==> config.mk <==
export PLATFORM = ihp-sg13g2
export DESIGN_NAME = enet_gmii_tx_framer
export DESIGN_NICKNAME = d
export VERILOG_FILES = /design/src/rtl/enet_pkg.sv /design/src/rtl/enet_crc32_d8.sv /design/src/rtl/enet_gmii_tx_framer.sv
export SDC_FILE = /design/constraint.sdc
export NUM_CORES = 1
export LEC_CHECK = 0
export BUFFER_PORTS_ARGS = -buffer_cell sg13g2_buf_2
export CAP_MARGIN = 20
export CORE_MARGIN = 20
export CORE_UTILIZATION = 56
export DETAILED_ROUTE_END_ITERATION = 10
export PLACE_DENSITY = 0.91
export SETUP_SLACK_MARGIN = 0.05
export SLEW_MARGIN = 20
export SYNTH_ARGS = -nofsm -noshare
export SYNTH_HDL_FRONTEND = slang
export SYNTH_SLANG_ARGS = --single-unit
==> constraint.sdc <==
create_clock -name clk -period 1.8 [get_ports clk]
set_clock_uncertainty 0.1 [all_clocks]
set_input_delay 0.36 -clock clk [delete_from_list [all_inputs] [get_ports clk]]
set_output_delay 0.36 -clock clk [all_outputs]
set_load 0.005 [all_outputs]
==> src/rtl/enet_pkg.sv <==
// Shared Ethernet definitions: framing constants, CRC-32 parameters and the
// TX framer state encoding. Imported by the TX framer and the CRC helper;
// the RX checker reuses the CRC constants and residue.
package enet_pkg;

  localparam logic [7:0]  ENET_PREAMBLE    = 8'h55;
  localparam logic [7:0]  ENET_SFD         = 8'hD5;
  localparam logic [31:0] ENET_CRC_POLY    = 32'hEDB88320;
  localparam logic [31:0] ENET_CRC_INIT    = 32'hFFFFFFFF;
  localparam logic [31:0] ENET_CRC_RESIDUE = 32'hDEBB20E3;

  // State names the phase of the byte that will be registered onto GMII at
  // the next edge.
  typedef enum logic [2:0] {
    TX_IDLE,
    TX_PRE,
    TX_SFD,
    TX_DATA,
    TX_PAD,
    TX_FCS,
    TX_IFG
  } enet_tx_state_e;

endpackage

==> src/rtl/enet_crc32_d8.sv <==
// Combinational CRC-32 (reflected, poly 0xEDB88320) advance by one byte.
// Ports: crc_in - current CRC register, data - byte (LSB first on the wire),
//        crc_out - CRC register after absorbing data. No latency, no flow control.
module enet_crc32_d8
  import enet_pkg::*;
(
  input  logic [31:0] crc_in,
  input  logic [7:0]  data,
  output logic [31:0] crc_out
);

  always_comb begin
    crc_out = crc_in;
    for (int i = 0; i < 8; i++) begin
      if (crc_out[0] ^ data[i]) begin
        crc_out = (crc_out >> 1) ^ ENET_CRC_POLY;
      end else begin
        crc_out = crc_out >> 1;
      end
    end
  end

endmodule

==> src/rtl/enet_gmii_tx_framer.sv <==
// Ethernet TX framer: byte stream -> GMII frame (preamble, SFD, payload, pad, FCS, IFG).
// Latency: first preamble byte one edge after s_valid seen in IDLE; payload byte one edge after acceptance.
// Backpressure: s_ready only in DATA; s_valid low in DATA aborts the frame (tx_er cycle, underrun pulse).
// Ports: clk/rst (sync, active-high); s_valid/s_data/s_last/s_ready upstream byte stream;
//        tx_busy, frame_done, underrun status; gmii_tx_en/gmii_tx_er/gmii_txd registered to the GMII adapter.
module enet_gmii_tx_framer
  import enet_pkg::*;
#(
  parameter int unsigned IFG_BYTES = 12,
  parameter int unsigned MIN_FRAME = 60
) (
  input  logic       clk,
  input  logic       rst,
  input  logic       s_valid,
  input  logic [7:0] s_data,
  input  logic       s_last,
  output logic       s_ready,
  output logic       tx_busy,
  output logic       frame_done,
  output logic       underrun,
  output logic       gmii_tx_en,
  output logic       gmii_tx_er,
  output logic [7:0] gmii_txd
);

  localparam logic [7:0] IFG_LAST = 8'(IFG_BYTES - 1);
  localparam logic [9:0] MIN_CNT  = 10'(MIN_FRAME);

  enet_tx_state_e state_q, state_d;
  logic [7:0]     cnt_q, cnt_d;          // preamble / FCS byte / IFG cycle counter
  logic [9:0]     byte_cnt_q, byte_cnt_d;
  logic [31:0]    crc_q, crc_d;
  logic           tx_en_q, tx_en_d;
  logic           tx_er_q, tx_er_d;
  logic [7:0]     txd_q, txd_d;
  logic           frame_done_q, frame_done_d;
  logic           underrun_q, underrun_d;

  logic [7:0]     crc_byte;
  logic [31:0]    crc_next;
  logic [9:0]     byte_cnt_inc;

  // Only DATA and PAD advance the CRC; pad bytes are zero.
  assign crc_byte     = (state_q == TX_DATA) ? s_data : 8'h00;
  assign byte_cnt_inc = (byte_cnt_q == 10'h3FF) ? byte_cnt_q : byte_cnt_q + 10'd1;

  enet_crc32_d8 u_crc (
    .crc_in  (crc_q),
    .data    (crc_byte),
    .crc_out (crc_next)
  );

  always_comb begin
    state_d      = state_q;
    cnt_d        = cnt_q;
    byte_cnt_d   = byte_cnt_q;
    crc_d        = crc_q;
    tx_en_d      = 1'b0;
    tx_er_d      = 1'b0;
    txd_d        = 8'h00;
    frame_done_d = 1'b0;
    underrun_d   = 1'b0;
    case (state_q)
      TX_IDLE: begin
        if (s_valid) begin
          tx_en_d = 1'b1;
          txd_d   = ENET_PREAMBLE;
          cnt_d   = 8'd1;
          state_d = TX_PRE;
        end
      end
      TX_PRE: begin
        tx_en_d = 1'b1;
        txd_d   = ENET_PREAMBLE;
        if (cnt_q == 8'd6) begin
          cnt_d      = 8'd0;
          crc_d      = ENET_CRC_INIT;
          byte_cnt_d = 10'd0;
          state_d    = TX_SFD;
        end else begin
          cnt_d = cnt_q + 8'd1;
        end
      end
      TX_SFD: begin
        tx_en_d = 1'b1;
        txd_d   = ENET_SFD;
        state_d = TX_DATA;
      end
      TX_DATA: begin
        tx_en_d = 1'b1;
        cnt_d   = 8'd0;
        if (s_valid) begin
          txd_d      = s_data;
          crc_d      = crc_next;
          byte_cnt_d = byte_cnt_inc;
          if (s_last) begin
            state_d = (byte_cnt_inc < MIN_CNT) ? TX_PAD : TX_FCS;
          end
        end else begin
          // Upstream starved mid-frame: poison the frame and skip the FCS.
          tx_er_d    = 1'b1;
          underrun_d = 1'b1;
          state_d    = TX_IFG;
        end
      end
      TX_PAD: begin
        tx_en_d    = 1'b1;
        crc_d      = crc_next;
        byte_cnt_d = byte_cnt_inc;
        cnt_d      = 8'd0;
        if (byte_cnt_inc >= MIN_CNT) begin
          state_d = TX_FCS;
        end
      end
      TX_FCS: begin
        // Shift the register down so each byte is taken from the bottom.
        tx_en_d = 1'b1;
        txd_d   = ~crc_q[7:0];
        crc_d   = {8'h00, crc_q[31:8]};
        if (cnt_q == 8'd3) begin
          frame_done_d = 1'b1;
          cnt_d        = 8'd0;
          state_d      = TX_IFG;
        end else begin
          cnt_d = cnt_q + 8'd1;
        end
      end
      TX_IFG: begin
        if (cnt_q == IFG_LAST) begin
          cnt_d   = 8'd0;
          state_d = TX_IDLE;
        end else begin
          cnt_d = cnt_q + 8'd1;
        end
      end
      default: state_d = TX_IDLE;
    endcase
  end

  always_ff @(posedge clk) begin
    if (rst) begin
      state_q      <= TX_IDLE;
      cnt_q        <= 8'd0;
      byte_cnt_q   <= 10'd0;
      crc_q        <= ENET_CRC_INIT;
      tx_en_q      <= 1'b0;
      tx_er_q      <= 1'b0;
      txd_q        <= 8'h00;
      frame_done_q <= 1'b0;
      underrun_q   <= 1'b0;
    end else begin
      state_q      <= state_d;
      cnt_q        <= cnt_d;
      byte_cnt_q   <= byte_cnt_d;
      crc_q        <= crc_d;
      tx_en_q      <= tx_en_d;
      tx_er_q      <= tx_er_d;
      txd_q        <= txd_d;
      frame_done_q <= frame_done_d;
      underrun_q   <= underrun_d;
    end
  end

  assign s_ready    = (state_q == TX_DATA);
  assign tx_busy    = (state_q != TX_IDLE);
  assign frame_done = frame_done_q;
  assign underrun   = underrun_q;
  assign gmii_tx_en = tx_en_q;
  assign gmii_tx_er = tx_er_q;
  assign gmii_txd   = txd_q;

endmodule
-- Word level (Yosys, flattened, before mapping)
Cells that the tools add are included.
- $add $sub $neg: 2
- $mul: 0
- divide/modulo/power cells: 0
- $lt $le $gt $ge: 2
- eq/ne operators: 17
- shift operators: 0
- multiplexer cells: 37
- bitwise logic cells: 19
- reductions and logical operators: 13
- operators by type and width (kind ; number):
    2-to-1 mux 32 bit ; 10
    case mux 32 bit (4 select lines) ; 1
    NOT 13 -> 14 bit ; 8
    case mux 8 bit (5 select lines) ; 2
    2-to-1 mux 8 bit ; 6
    2-to-1 mux 10 bit ; 3
    case mux 10 bit (3 select lines) ; 1
    2-to-1 mux 3 bit ; 7
    case mux 3 bit (7 select lines) ; 1
    != test 2 bit, second input constant ; 6
    adder 10 x 1 -> 10 bit, second input constant ; 1
    equality test 10 bit, second input constant ; 1
    >= comparator 10 x 6 -> 1 bit, second input constant ; 1
    < comparator 10 x 6 -> 1 bit, second input constant ; 1
    equality test 3 bit, second input constant ; 3
    adder 8 x 1 -> 8 bit, second input constant ; 1
    equality test 8 x 2 -> 1 bit, second input constant ; 1
    equality test 8 x 3 -> 1 bit, second input constant ; 1
    equality test 8 x 4 -> 1 bit, second input constant ; 1
    NOT 8 bit ; 1
    bitwise XOR 1 bit ; 8
    2-to-1 mux 7 bit ; 1
    equality test 3 x 2 -> 1 bit, second input constant ; 2
    AND reduction 3 bit ; 2
    other kinds (13) ; 20
- flip-flop bits (word level): 64
- bits in latches: 0
- RAM bits: 0
- memory bits (read-only): 0
- input bits: 12
- output and inout bits: 14
- memories kept: 0

-- Depth between registers and ports, before layout
Gate-level depths: netlist of the first run.
- word-level depth: 20
- mapped depth: 12
- mapped depth without buffers: 8

-- By module
Synthesis of the first run repeated with hierarchy kept, for this count alone.
- cells, all modules: 479
- area total of the unflattened synthesis: 7442.2 sq um
- modules (own cells, without submodules) (module ; times used ; cells an instance ; area an instance (sq um) ; sequential area each (sq um)):
    enet_gmii_tx_framer ; 1 ; 408 ; 6420.7 ; 3135.3
    enet_crc32_d8 ; 1 ; 71 ; 1021.5 ; 0.0

-- Worst setup path before layout of the first run
No wires, ideal clock.
- path kind: register to register
- start point: register state_q[2]
- end point: register crc_q[8]
- arrival time: 1.470 ns
- required time: 1.582 ns
- path slack: 0.112 ns
- cell stages (with the launch flop): 11
- period minus slack after synthesis: 1.688 ns
- cell sequence: dfrbpq_1 -> buf_8 -> nand3b_1 -> buf_4 -> nor2_2 -> xnor2_1 -> xnor2_1 -> xnor2_1 -> mux2_1 -> a221oi_1 -> nand2b_1
- cells in the longest elaborated chain, start to end: 15
- elaborated cells between the ends (all ways): 25
- classes of those cells: 6 x eq/ne; 11 x mux; 6 x bitwise; 2 x reduce/logical
- ends and longest elaborated chain (element ; RTL line ; text):
    start: declaration ; enet_gmii_tx_framer.sv:29 ; enet_tx_state_e state_q, state_d;
    start signal: assignment ; enet_gmii_tx_framer.sv:152 ; state_q <= state_d;
    equality test 3 x 2 -> 1 bit ; enet_gmii_tx_framer.sv:44, enet_gmii_tx_framer.sv:63 ;
    2-to-1 mux 8 bit ; enet_gmii_tx_framer.sv:44 ; assign crc_byte = (state_q == TX_DATA) ? s_data : 8'h00;
    bitwise XOR 1 bit ; enet_crc32_d8.sv:15 ; if (crc_out[0] ^ data[i]) begin
    2-to-1 mux 32 bit (6 in series) ; enet_crc32_d8.sv:15 ;
    bitwise XOR 1 bit or NOT 13 -> 14 bit (tied branches) ; -- ;
    2-to-1 mux 32 bit ; enet_crc32_d8.sv:15 ;
    NOT 13 -> 14 bit (no line) ; -- ;
    2-to-1 mux 32 bit ; enet_crc32_d8.sv:15 ;
    2-to-1 mux 32 bit ; enet_gmii_tx_framer.sv:92 ; if (s_valid) begin
    case mux 32 bit (4 select lines) ; enet_gmii_tx_framer.sv:63 ; case (state_q)
    end signal: assignment ; enet_gmii_tx_framer.sv:155 ; crc_q <= crc_d;
    end: declaration ; enet_gmii_tx_framer.sv:32 ; logic [31:0] crc_q, crc_d;
Parallel ways exist; a longest one is shown, timed or not. The select of a mux whose other input is x is not followed.
A chain may end at the register's enable or synchronous reset.

-- Worst setup path in the final report of the first run
- start point: register state_q[1]
- end point: register crc_q[26]
- cells in the longest elaborated chain, start to end: 15
- elaborated cells between the ends (all ways): 30
- classes of those cells: 6 x eq/ne; 11 x mux; 11 x bitwise; 2 x reduce/logical
- ends and longest elaborated chain (element ; RTL line):
    equality test 3 x 2 -> 1 bit ; enet_gmii_tx_framer.sv:44, enet_gmii_tx_framer.sv:63
    2-to-1 mux 8 bit ; enet_gmii_tx_framer.sv:44
    bitwise XOR 1 bit ; enet_crc32_d8.sv:15
    2-to-1 mux 32 bit ; enet_crc32_d8.sv:15
    2-to-1 mux 32 bit or NOT 13 -> 14 bit (tied branches) ; --
    2-to-1 mux 32 bit ; enet_crc32_d8.sv:15
    2-to-1 mux 32 bit or NOT 13 -> 14 bit (tied branches) ; --
    2-to-1 mux 32 bit (2 in series) ; enet_crc32_d8.sv:15
    bitwise XOR 1 bit or NOT 13 -> 14 bit (tied branches) ; --
    2-to-1 mux 32 bit ; enet_crc32_d8.sv:15
    NOT 13 -> 14 bit (no line) ; --
    2-to-1 mux 32 bit ; enet_crc32_d8.sv:15
    2-to-1 mux 32 bit ; enet_gmii_tx_framer.sv:92
    case mux 32 bit (4 select lines) ; enet_gmii_tx_framer.sv:63
Parallel ways exist; a longest one is shown, timed or not. The select of a mux whose other input is x is not followed.

==> run metrics, run 1 <==
setup ws final=-0.117 ns; Design Power=~0.0051 W; register area share after synthesis=40.0%; post-DR wirelength/cell=between 20 and 30 um; Metal3 WL=~7.5 mm; dominant cell type by area after synthesis=dfrbpq_1; Max IR drop VDD=around 11 mV; Die W=approximately 160 um; combinational family with the most area after synthesis=simple AND/OR/NAND/NOR gates; fin crit share=107%; final setup fails=7; failing checks=fanout limit, setup timing; outcome=finished, violations left; tap cells=0; Worst Hold Class=primary input to flop; most frequent cells in the layout=75 x buf_1, 66 x xnor2_1, 64 x nor2_1, 64 x tiehi, 63 x dfrbpq_1; Max Cap Viol=0; Syn Inst Count=~550; largest net degree at the start of global routing=17; Cell variety after synth=32; Warnings, synthesis=1; WS Path Type=flop to flop; global-route wire length before repair=26.1 mm; max-fanout violation count=1; placed instance area=8610 um2; top post-synthesis cells by area=dfrbpq_1 40%, xnor2_1 12%, nor2_1 6.5%, o21ai_1 6.0%, a21oi_1 5.9%; clock transition at the registers of the reported paths=0.04 ns; DRC violations left=0; die area=25100 um2; die height=~160 um; pre-CTS setup slack=-0.0872 ns; clock power share=21.5%; H-tree levels=4; Fin. Hold Viols=0; grt total ovfl=0; DR WL Metal4=~3 mm; Peak Freq=522 MHz; Final Critical Period=1.92 ns; diode count=0; # port buffers=25; area grow syn2layout=20.2%; mean post-synth cell area=about 14 um2; Num CTS Buffers=17; critical path fanouts, max=7; row count=30; routed via count=4689; commonest non-fill, non-tap cell in the layout=buf_1; combinational share of power=35.7%; layout net count=724; Fillers=617; XOR/XNOR share of the synthesized area=14.3%; Core ar.=13400 um2; critical path data arrival time=2.02 ns; TritonCTS clock tree=done; vias per std cell=6.60; static leakage=a little over 300 nW; CTS sink cnt=64; DP HPWL=12.7 mm; GRT Util Overall=9.28%; Ports=26; Seq pwr share=42.8%; RSZ-0062 raised after global routing=true; RePlAce Congestion=roughly 0.52; clk root buf=buf_4; Worst Tran Pin Value=0.295 ns; Critical Path Sink Type=flop; DRT Pass-1 Iters=5; worst-skew pair later-pin latency=between 0.3 and 0.4 ns; share of cells above drive strength 1=between 10% and 20%; post-detailed-route count of antenna-violating nets=0; Worst setup SP type=flop; post-synthesis simple-gate area fraction=21.7%; Routed Wire Length=19.3 mm; DRT Metal2 WL=8.86 mm; flops & latches, synth=64; Final Max Slew Viols=0; post-synthesis compound-gate area fraction=17.1%; initial antenna violation count=0; Finished Cell Area=9420 um2; Psw=about 0.0016 W; Initial Utilization=roughly 59%; Critical Path RT=1.90 ns; vias in the first global route=4150; Pint=0.00351 W; worst relative slew slack=88.2%; Cell Pwr Density=approximately 540 nW/um2; Net Sw Frac=30.9%; post-synth top area share=40.0%; post-synthesis mux area share=0.926%; Detailed Route Iter0 Violations=357; Post-Syn Area=slightly below 8000 um2; Max Root-Sink Buffers=2
worst max-delay path: stages (launching register included):
cell,delay [ns]
dfrbpq_2,0.19
nand3b_1,0.11
buf_4,0.13
nor2_1,0.13
xnor2_1,0.20
xnor2_1,0.17
buf_2,0.14
buf_2,0.10
xnor2_1,0.16
xor2_1,0.16
a21oi_1,0.09
nor2_1,0.10
worst paths after layout:
kind | to | start | slack, ns | depth (start not counted)
setup / recovery | crc_q[26] | state_q[1] | -0.12 | 11
hold / removal | underrun | s_valid | 0.13 | 2
setup reg to reg | crc_q[26] | state_q[1] | -0.12 | 11
hold reg to reg | cnt_q[7] | cnt_q[7] | 0.21 | 2
logic make-up (layout without fill, tap and decap cells):
logic type	Yosys count	after routing
muxes	4	4
buffers and inverters	64	165
AOI/OAI and AO/OA	135	135
xor gates and xnor gates	77	77
other	1	64
DFF	64	64
and+or+nand+nor	201	201
Yosys cell counts:
cell      count
buf_1        31
and4_1        1
a21oi_1      51
nor2_2        3
or4_1         2
nand2_1      39
nand3_1      21
inv_1        27
nand3b_1      6
nor2b_1       9
nor3_2        1
buf_4         2
tiehi         1
xnor2_1      66
and2_1       11
buf_2         2
buf_8         2
xor2_1       11
a22oi_1      16
nor3_1       12
and3_1        1
nor4_1        4
nand4_1       2
nor2_1       70
or2_1         5
mux2_1        4
o21ai_1      52
dfrbpq_1     64
nand2b_1     12
a221oi_1     14
a21o_1        2
or3_1         2
stage by stage:
stage | setup TNS (ns) | cells | hold WS (ns) | util [%]
after CTS | 0 | 677 | 0.116 | 67.8
after detailed placement | -0.272 | 649 | 0.204 | 64.3
after global placement | -0.0168 | 649 | 0.194 | 64.3
final | -0.377 | 710 | 0.134 | 70.3
after global routing | -2.03 | 710 | 0.115 | 70.3
after floorplan | 0 | 609 | 0.176 | -
routing by layer:
metal / global-route usage [%] / vias up / part of all wire, %
Metal3: 13.7 / 404 / 39
Metal5: 0 / - / 0.13
Metal4: 0.796 / 6 / 15
Metal2: 23.9 / 2123 / 46
Metal1: - / 2156 / -
timing repair:
item,CTS,global route
endpoints found under the setup margin,21,40
hold buffers,0,0
pin swaps,7,34
setup buffers,11,34
resized for setup,2,20
cell type report:
| type | instances | area, um2 | share of cell area, % |
|---|---|---|---|
| flip-flops and latches | 64 | 3140 | 33.3 |
| multi-input cells | 417 | 4260 | 45.3 |
| inverters | 27 | 152 | 1.62 |
| clock buffers | 17 | 392 | 4.16 |
| tie cells | 64 | 464 | 4.93 |
| repair buffers | 121 | 1010 | 10.7 |
power groups by stage:
stage | clock (W) | combinational [W] | sequential, W
2_1_floorplan | 0 | 0.00116 | 0.00214
3_3_place_gp | 0 | 0.00147 | 0.00217
3_5_place_dp | 0 | 0.00153 | 0.00218
4_1_cts | 0.00109 | 0.00160 | 0.00216
5_1_grt | 0.00116 | 0.00193 | 0.00218
6_report | 0.00109 | 0.00181 | 0.00217
flip-flops by register name (all words and copies together) (netlist names):
| name | count |
|---|---|
| crc_q | 32 |
| state_q | 3 |
| underrun | 1 |
| byte_cnt_q | 10 |
| cnt_q | 8 |
| frame_done | 1 |
| gmii_tx_en | 1 |
| gmii_txd | 8 |
Note: power is estimated with default switching activity, not from simulation.
==> inputs of run 2 (changes only) <==
Settings changed: ABC_AREA set to 1, SETUP_SLACK_MARGIN 0.05 to 0.15, SLEW_MARGIN 20 to unset.
==> run 2 against run 1 <==
Compared with the run above:
- the flow still finishes with violations (fanout limit, setup timing)
- via count is 21% higher
- sequential power is 27% higher
- cell area is 7.7% higher
==> run metrics, run 2 <==
Net Sw Frac=42.5% (was 30.9%); routed via count=5659 (was 4689); CTS sink cnt=64 (unchanged); clock transition at the registers of the reported paths=0.03 ns (was 0.04 ns); Cell Pwr Density=968 nW/um2 (was 539 nW/um2); failing checks=fanout limit, setup timing (unchanged); final setup fails=29 (was 7); critical path's top delay family=simple AND/OR/NAND/NOR gates (was XOR/XNOR gates); Worst setup SP type=flop (unchanged); Max Root-Sink Buffers=2 (unchanged); max-fanout violation count=1 (unchanged); Register-to-Register Path Depth=17 (was 11); combinational share of power=59.5% (was 35.7%); DRC violations left=0 (unchanged); WHS Endpoint=underrun (unchanged); Metal3 WL=8.77 mm (was 7.46 mm); layout net count=808 (was 724); critical path data arrival time=2.15 ns (was 2.02 ns); Seq pwr share=28.0% (was 42.8%); TritonCTS clock tree=done (unchanged); Design Power=0.00982 W (was 0.00507 W); WS Path Type=flop to flop (unchanged); Post-Syn Area=7710 um2 (was 7830 um2); post-detailed-route count of antenna-violating nets=0 (unchanged); FF-to-FF setup slack=-0.24 ns (was -0.12 ns); dominant cell type by area after synthesis=dfrbpq_1 (unchanged); Max Cap Viol=0 (unchanged); initial antenna violation count=0 (unchanged); crit path cell chain=nand2_2 -> nor2b_2 -> buf_8 -> nand2_2 -> xnor2_1 -> buf_2 -> xnor2_1 -> buf_1 -> xnor2_1 -> buf_2 -> inv_2 -> nand3_1 -> nand2_1 -> nand2_1 -> nand2_2 -> nand2_2 -> nand2_2 (was nand3b_1 -> buf_4 -> nor2_1 -> xnor2_1 -> xnor2_1 -> buf_2 -> buf_2 -> xnor2_1 -> xor2_1 -> a21oi_1 -> nor2_1); H-tree levels=4 (unchanged); Worst Hold Class=primary input to flop (unchanged); worst relative slew slack=83.3% (was 88.2%); clk root buf=buf_4 (unchanged); grt total ovfl=0 (unchanged); outcome=finished, violations left (unchanged); Cell variety after synth=31 (was 32); Detailed Route Iter0 Violations=695 (was 357); Slowest-stage cell, CP=dfrbpq_2 (was xnor2_1); biggest regs=crc_q x32, byte_cnt_q x10 (unchanged); vias per std cell=7.00 (was 6.60); hold path cells=2 (unchanged); DRT Metal2 WL=10.5 mm (was 8.86 mm); # port buffers=25 (unchanged); largest net degree at the start of global routing=17 (unchanged); tap cells=0 (unchanged); Critical Path RT=1.92 ns (was 1.90 ns); Num CTS Buffers=17 (unchanged); Psw=0.00417 W (was 0.00157 W); Warnings, synthesis=1 (unchanged); DRT Pass-1 Iters=5 (unchanged); top post-synthesis cells by area=dfrbpq_1 41%, nand2_1 9.5%, a21oi_1 8.7%, xnor2_1 8.5%, o21ai_1 5.9% (was dfrbpq_1 40%, xnor2_1 12%, nor2_1 6.5%, o21ai_1 6.0%, a21oi_1 5.9%); GRT Util Overall=10.4% (was 9.28%); worst-skew pair later-pin latency=0.34 ns (about the same); RSZ-0062 raised after global routing=true (unchanged); share of cells above drive strength 1=20.5% (was 11.1%); Max IR drop VDD=25.2 mV (was 10.7 mV); Finished Cell Area=10100 um2 (was 9420 um2); Syn Inst Count=562 (was 546); Pint=0.00565 W (was 0.00351 W); mean post-synth cell area=13.7 um2 (was 14.3 um2); register area share after synthesis=40.7% (was 40.0%); Final Max Slew Viols=0 (unchanged); Peak Freq=491 MHz (was 522 MHz); DR WL Metal4=5.79 mm (was 2.96 mm); placed instance area=8550 um2 (was 8610 um2); Ports=26 (unchanged); RePlAce Congestion=0.478 (was 0.519); CP peak stage delay=0.20 ns (about the same); most frequent CP cell=nand2_2 (was xnor2_1); Initial Utilization=58.1% (was 58.5%); RR Startpoint=state_q[1] (unchanged); most frequent cells in the layout=122 x buf_1, 75 x nand2_1, 69 x a21oi_1, 64 x tiehi, 62 x buf_2 (was 75 x buf_1, 66 x xnor2_1, 64 x nor2_1, 64 x tiehi, 63 x dfrbpq_1); static leakage=301 nW (was 308 nW); max reg flops=32 (unchanged); Crit path buffers/inverters=5 (was 3); vias in the first global route=4503 (was 4150); flops & latches, synth=64 (unchanged); global-route wire length before repair=29.1 mm (was 26.1 mm); Fin. Hold Viols=0 (unchanged); setup ws final=-0.235 ns (was -0.117 ns); hold_sp=s_valid (unchanged); clock power share=12.5% (was 21.5%); Worst Tran Pin Value=0.420 ns (was 0.295 ns); Final Critical Period=2.04 ns (was 1.92 ns); post-synth top area share=40.7% (was 40.0%); Die W=157 um (was 158 um); die area=24800 um2 (was 25100 um2); most frequent cell after synthesis=nand2_1 (was nor2_1); row count=30 (unchanged); pre-CTS setup slack=-0.0928 ns (was -0.0872 ns); cts hold-fix bufs=0 (unchanged); critical path fanouts, max=8 (was 7); DP HPWL=11.8 mm (was 12.7 mm); R2R Path End=crc_q[23] (was crc_q[26]); top_reg_cell synth=dfrbpq_1 (unchanged); Largest Register=crc_q (unchanged); area grow syn2layout=31.6% (was 20.2%); commonest cells in the netlist=101 x nand2_1, 74 x a21oi_1, 64 x dfrbpq_1 (was 70 x nor2_1, 66 x xnor2_1, 64 x dfrbpq_1); Core ar.=13300 um2 (was 13400 um2); commonest non-fill, non-tap cell in the layout=buf_1 (unchanged); diode count=0 (unchanged); post-DR wirelength/cell=31.2 um (was 27.2 um); die height=157 um (was 158 um); fin crit share=113% (was 107%); Critical Path Sink Type=flop (unchanged); Routed Wire Length=25.2 mm (was 19.3 mm)
## run 2: changes by cell type after synthesis, sizes merged, moves of 5 or more
| cell | delta |
|---|---|
| nand2 | +73 |
| nor2 | -24 |
| xor2 | +5 |
| inv | +25 |
| and2 | -7 |
| xnor2 | -21 |
| or2 | -5 |
| buf | -7 |
| a21oi | +23 |
| a22oi | -14 |
| a221oi | -8 |
| nand2b | -5 |
## run 2: routing by layer
layer	part of all wire (%)	GRT usage (%)
Metal5	0.68	0
Metal4	23	1.59
Metal3	35	13.9
Metal2	42	28.1
## run 2: through the flow
stage / instances / hold slack, ns / utilization [%] / setup TNS, ns
after floorplan: 625 / 0.175 / - / 0
after global placement: 686 / 0.191 / 64.4 / -0.339
after detailed placement: 686 / 0.193 / 64.4 / -1.37
after CTS: 755 / 0.0987 / 70.9 / 0
after global routing: 809 / 0.112 / 76.4 / -5.85
final: 809 / 0.143 / 76.4 / -3.41
## run 2: cells by family (layout without fill, tap and decap cells)
logic type | after synthesis | count (layout) | share of synthesized area [%]
compound gates | 134 | 134 | 16.3
xor+xnor | 61 | 61 | 11.5
buf+inv | 82 | 266 | 8.38
flops | 64 | 64 | 40.7
other cells | 1 | 64 | 0.0941
simple gates | 220 | 220 | 23.1
## run 2: worst max-delay path by stage
stage               slack [ns]        end  startpoint  cells past startpoint
floorplan                 0.06  crc_q[23]  state_q[2]                     16
global placement         -0.04   crc_q[1]  state_q[0]                     13
detailed placement       -0.09  crc_q[13]  state_q[0]                     13
CTS                       0.10  crc_q[24]  state_q[2]                     12
global route             -0.32  crc_q[18]  state_q[1]                     14
finish                   -0.24  crc_q[23]  state_q[1]                     17
## run 2: repair_timing
item                                    CTS  global route
setup buffers                            37            54
pin swaps                                20            52
resized for setup                        25            81
endpoints found under the setup margin   46            52
## run 2: cell type report
class | instances | area, um2
multi-input cells | 415 | 4120
tie cells | 64 | 464
flip-flops and latches | 64 | 3150
inverters | 52 | 308
clock buffers | 32 | 501
repair buffers | 182 | 1610
fillers | 406 | 3140
## run 2: power groups by stage
stage	logic (W)	clock network, W	registers [W]
2_1_floorplan	0.00299	0	0.00264
3_3_place_gp	0.00369	0	0.00269
3_5_place_dp	0.00385	0	0.00271
4_1_cts	0.00426	0.00120	0.00269
5_1_grt	0.00606	0.00129	0.00277
6_report	0.00584	0.00122	0.00275
==> inputs of run 3 (changes only) <==
Settings changed: CORE_UTILIZATION 56 to 57, PLACE_DENSITY 0.91 to 0.89.
Clock period 1.8 ns to 2.5 ns, I/O delays scaled along.
==> run 3 against run 2 <==
Compared with the run above:
- the run ends with fanout limit unresolved
- critical endpoint is now crc_q[19]
- non-clock buffer count decreased by 111
- total power fell by 44%
- sequential power is 29% lower
==> run metrics, run 3 (synthesis gave the netlist of run 2 again) <==
outcome=finished, violations left (unchanged); failing checks=fanout limit (was fanout limit, setup timing); Worst Hold Class=flop to flop (was primary input to flop); worst-skew pair later-pin latency=0.33 ns (was 0.34 ns); Max IR drop VDD=8.24 mV (was 25.2 mV); max-fanout violation count=1 (unchanged); Register-to-Register Path Depth=13 (was 17); Max Root-Sink Buffers=2 (unchanged); largest net degree at the start of global routing=17 (unchanged); Final Max Slew Viols=0 (unchanged); DRT Pass-1 Iters=4 (was 5); Die W=156 um (was 157 um); DRC violations left=0 (unchanged); global-route wire length before repair=23.9 mm (was 29.1 mm); die area=24400 um2 (was 24800 um2); critical path's top delay family=simple AND/OR/NAND/NOR gates (unchanged); grt total ovfl=0 (unchanged); biggest regs=crc_q x32, byte_cnt_q x10 (unchanged); Metal4 Track Usage GR=0.857% (was 1.59%); Peak Freq=446 MHz (was 491 MHz); Detailed Route Iter0 Violations=276 (was 695); Slowest-stage cell, CP=dfrbpq_1 (was dfrbpq_2); worst relative slew slack=82.7% (was 83.3%); CTS sink cnt=64 (unchanged); critical path fanouts, max=8 (unchanged); Num CTS Buffers=17 (unchanged); max reg flops=32 (unchanged); WS Path Type=flop to flop (unchanged); fin crit share=89.6% (was 113%); most frequent CP cell=nand2_1 (was nand2_2); # port buffers=25 (unchanged); row count=30 (unchanged); share of cells above drive strength 1=9.08% (was 20.5%); critical path data arrival time=2.35 ns (was 2.15 ns); post-detailed-route count of antenna-violating nets=0 (unchanged); Critical Path RT=2.61 ns (was 1.92 ns); die height=156 um (was 157 um); Ports=26 (unchanged); RSZ-0062 raised after global routing=false (was true); Final Critical Period=2.24 ns (was 2.04 ns); Worst Tran Pin Value=0.435 ns (was 0.420 ns); diode count=0 (unchanged); Largest Register=crc_q (unchanged); initial antenna violation count=0 (unchanged); CP peak stage delay=0.28 ns (was 0.20 ns); most crowded layer after global routing=Metal2 (unchanged); crit path cell chain=inv_8 -> nor2b_2 -> buf_1 -> nand2_1 -> nand2_1 -> nand2_1 -> xnor2_1 -> nand2_1 -> nand2_2 -> xnor2_1 -> xnor2_1 -> o21ai_1 -> nand2_1 (was nand2_2 -> nor2b_2 -> buf_8 -> nand2_2 -> xnor2_1 -> buf_2 -> xnor2_1 -> buf_1 -> xnor2_1 -> buf_2 -> inv_2 -> nand3_1 -> nand2_1 -> nand2_1 -> nand2_2 -> nand2_2 -> nand2_2); Max Cap Viol=0 (unchanged); final setup fails=0 (was 29); commonest non-fill, non-tap cell in the layout=nand2_1 (was buf_1); cts hold-fix bufs=0 (unchanged); Fin. Hold Viols=0 (unchanged); GRT Util Overall=8.51% (was 10.4%); static leakage=327 nW (was 301 nW); Crit path buffers/inverters=2 (was 5); Metal3 Resource Use GR=12.6% (was 13.9%); vias per std cell=6.02 (was 7.00); most frequent cells in the layout=101 x nand2_1, 74 x a21oi_1, 64 x dfrbpq_1, 64 x tiehi, 50 x o21ai_1 (was 122 x buf_1, 75 x nand2_1, 69 x a21oi_1, 64 x tiehi, 62 x buf_2); DP HPWL=11.4 mm (was 11.8 mm); hold path cells=2 (unchanged); Hold WS=0.203 ns (was 0.143 ns); Cell Pwr Density=630 nW/um2 (was 968 nW/um2); routed via count=4113 (was 5659); Worst setup SP type=flop (unchanged); clock transition at the registers of the reported paths=0.03 ns (about the same); Core ar.=13100 um2 (was 13300 um2); area grow syn2layout=13.9% (was 31.6%); tap cells=0 (unchanged); TritonCTS clock tree=done (unchanged); post-DR wirelength/cell=22.0 um (was 31.2 um); clk root buf=buf_4 (unchanged); GR Util Metal2=21.8% (was 28.1%); H-tree levels=4 (unchanged); vias in the first global route=3916 (was 4503); RePlAce Congestion=0.459 (was 0.478); Worst path depth=13 (was 17); setup total negative slack=0 ns (was -3.41 ns); Initial Utilization=58.8% (was 58.1%); Critical Path Sink Type=flop (unchanged); Routed Wire Length=15.0 mm (was 25.2 mm); layout net count=697 (was 808)
==> run 3: cell types whose count changed in the layout (fill, tap and decap cells not counted), moves of 4 or more <==
cell	delta
buf_4	-4
nor2_2	-11
buf_2	-34
nand2_1	+26
a21oi_1	+5
inv_2	-5
dfrbpq_2	-6
buf_1	-79
nand2_2	-26
buf_8	-9
dfrbpq_1	+6
nor2_1	+11
a21oi_2	-5
inv_1	+5
==> run 3: worst min-delay path, delay by kind of cell, from the launching register on <==
family	cells	cell delay, ns
simple gates	1	0.04
compound gates	1	0.05
flops	1	0.18
==> run 3: worst paths after layout <==
check	from	end	slack, ns
hold / removal	byte_cnt_q[6]	byte_cnt_q[6]	0.20
setup reg to reg	state_q[2]	crc_q[19]	0.26
setup / recovery	state_q[2]	crc_q[19]	0.26
hold reg to reg	byte_cnt_q[6]	byte_cnt_q[6]	0.20
==> run 3: area by class of cell <==
class                      instances  area (um2)
clock buffer                      17         392
fill                             612        4330
timing repair buffer              71         566
multi-input combinational        415        3930
tie                               64         464
inverter                          52         299
sequential                        64        3140
==> run 3: what timing repair did <==
| action | 4_1_cts | 5_1_grt |
|---|---|---|
| endpoints found under the setup margin | 0 | 8 |
| setup buffers | 0 | 13 |
| gates resized for setup | 0 | 1 |
==> run 3: metrics by stage <==
step | worst slack [ns] | total power (W) | area [um2] | util (%) | instances
final | 0.260 | 0.00554 | 8780 | 67.0 | 683
after global placement | 0.395 | 0.00445 | 8290 | 63.2 | 653
after CTS | 0.244 | 0.00538 | 8680 | 66.2 | 670
after detailed placement | 0.291 | 0.00457 | 8290 | 63.2 | 653
after floorplan | 0.719 | 0.00405 | 8170 | - | 625
after global routing | 0.120 | 0.00585 | 8780 | 67.0 | 683
==> run 3: layer usage <==
layer   vias up  routed length (um)
Metal1     2058                   -
Metal2     1830                7580
Metal3      223                6100
Metal4        2                1310
Metal5        -                  18
==> run 3: power by group <==
group          internal [W]  switching, W  total, W
sequential          0.00179      0.000169   0.00196
clock              0.000481      0.000281  0.000763
combinational       0.00112       0.00170   0.00282
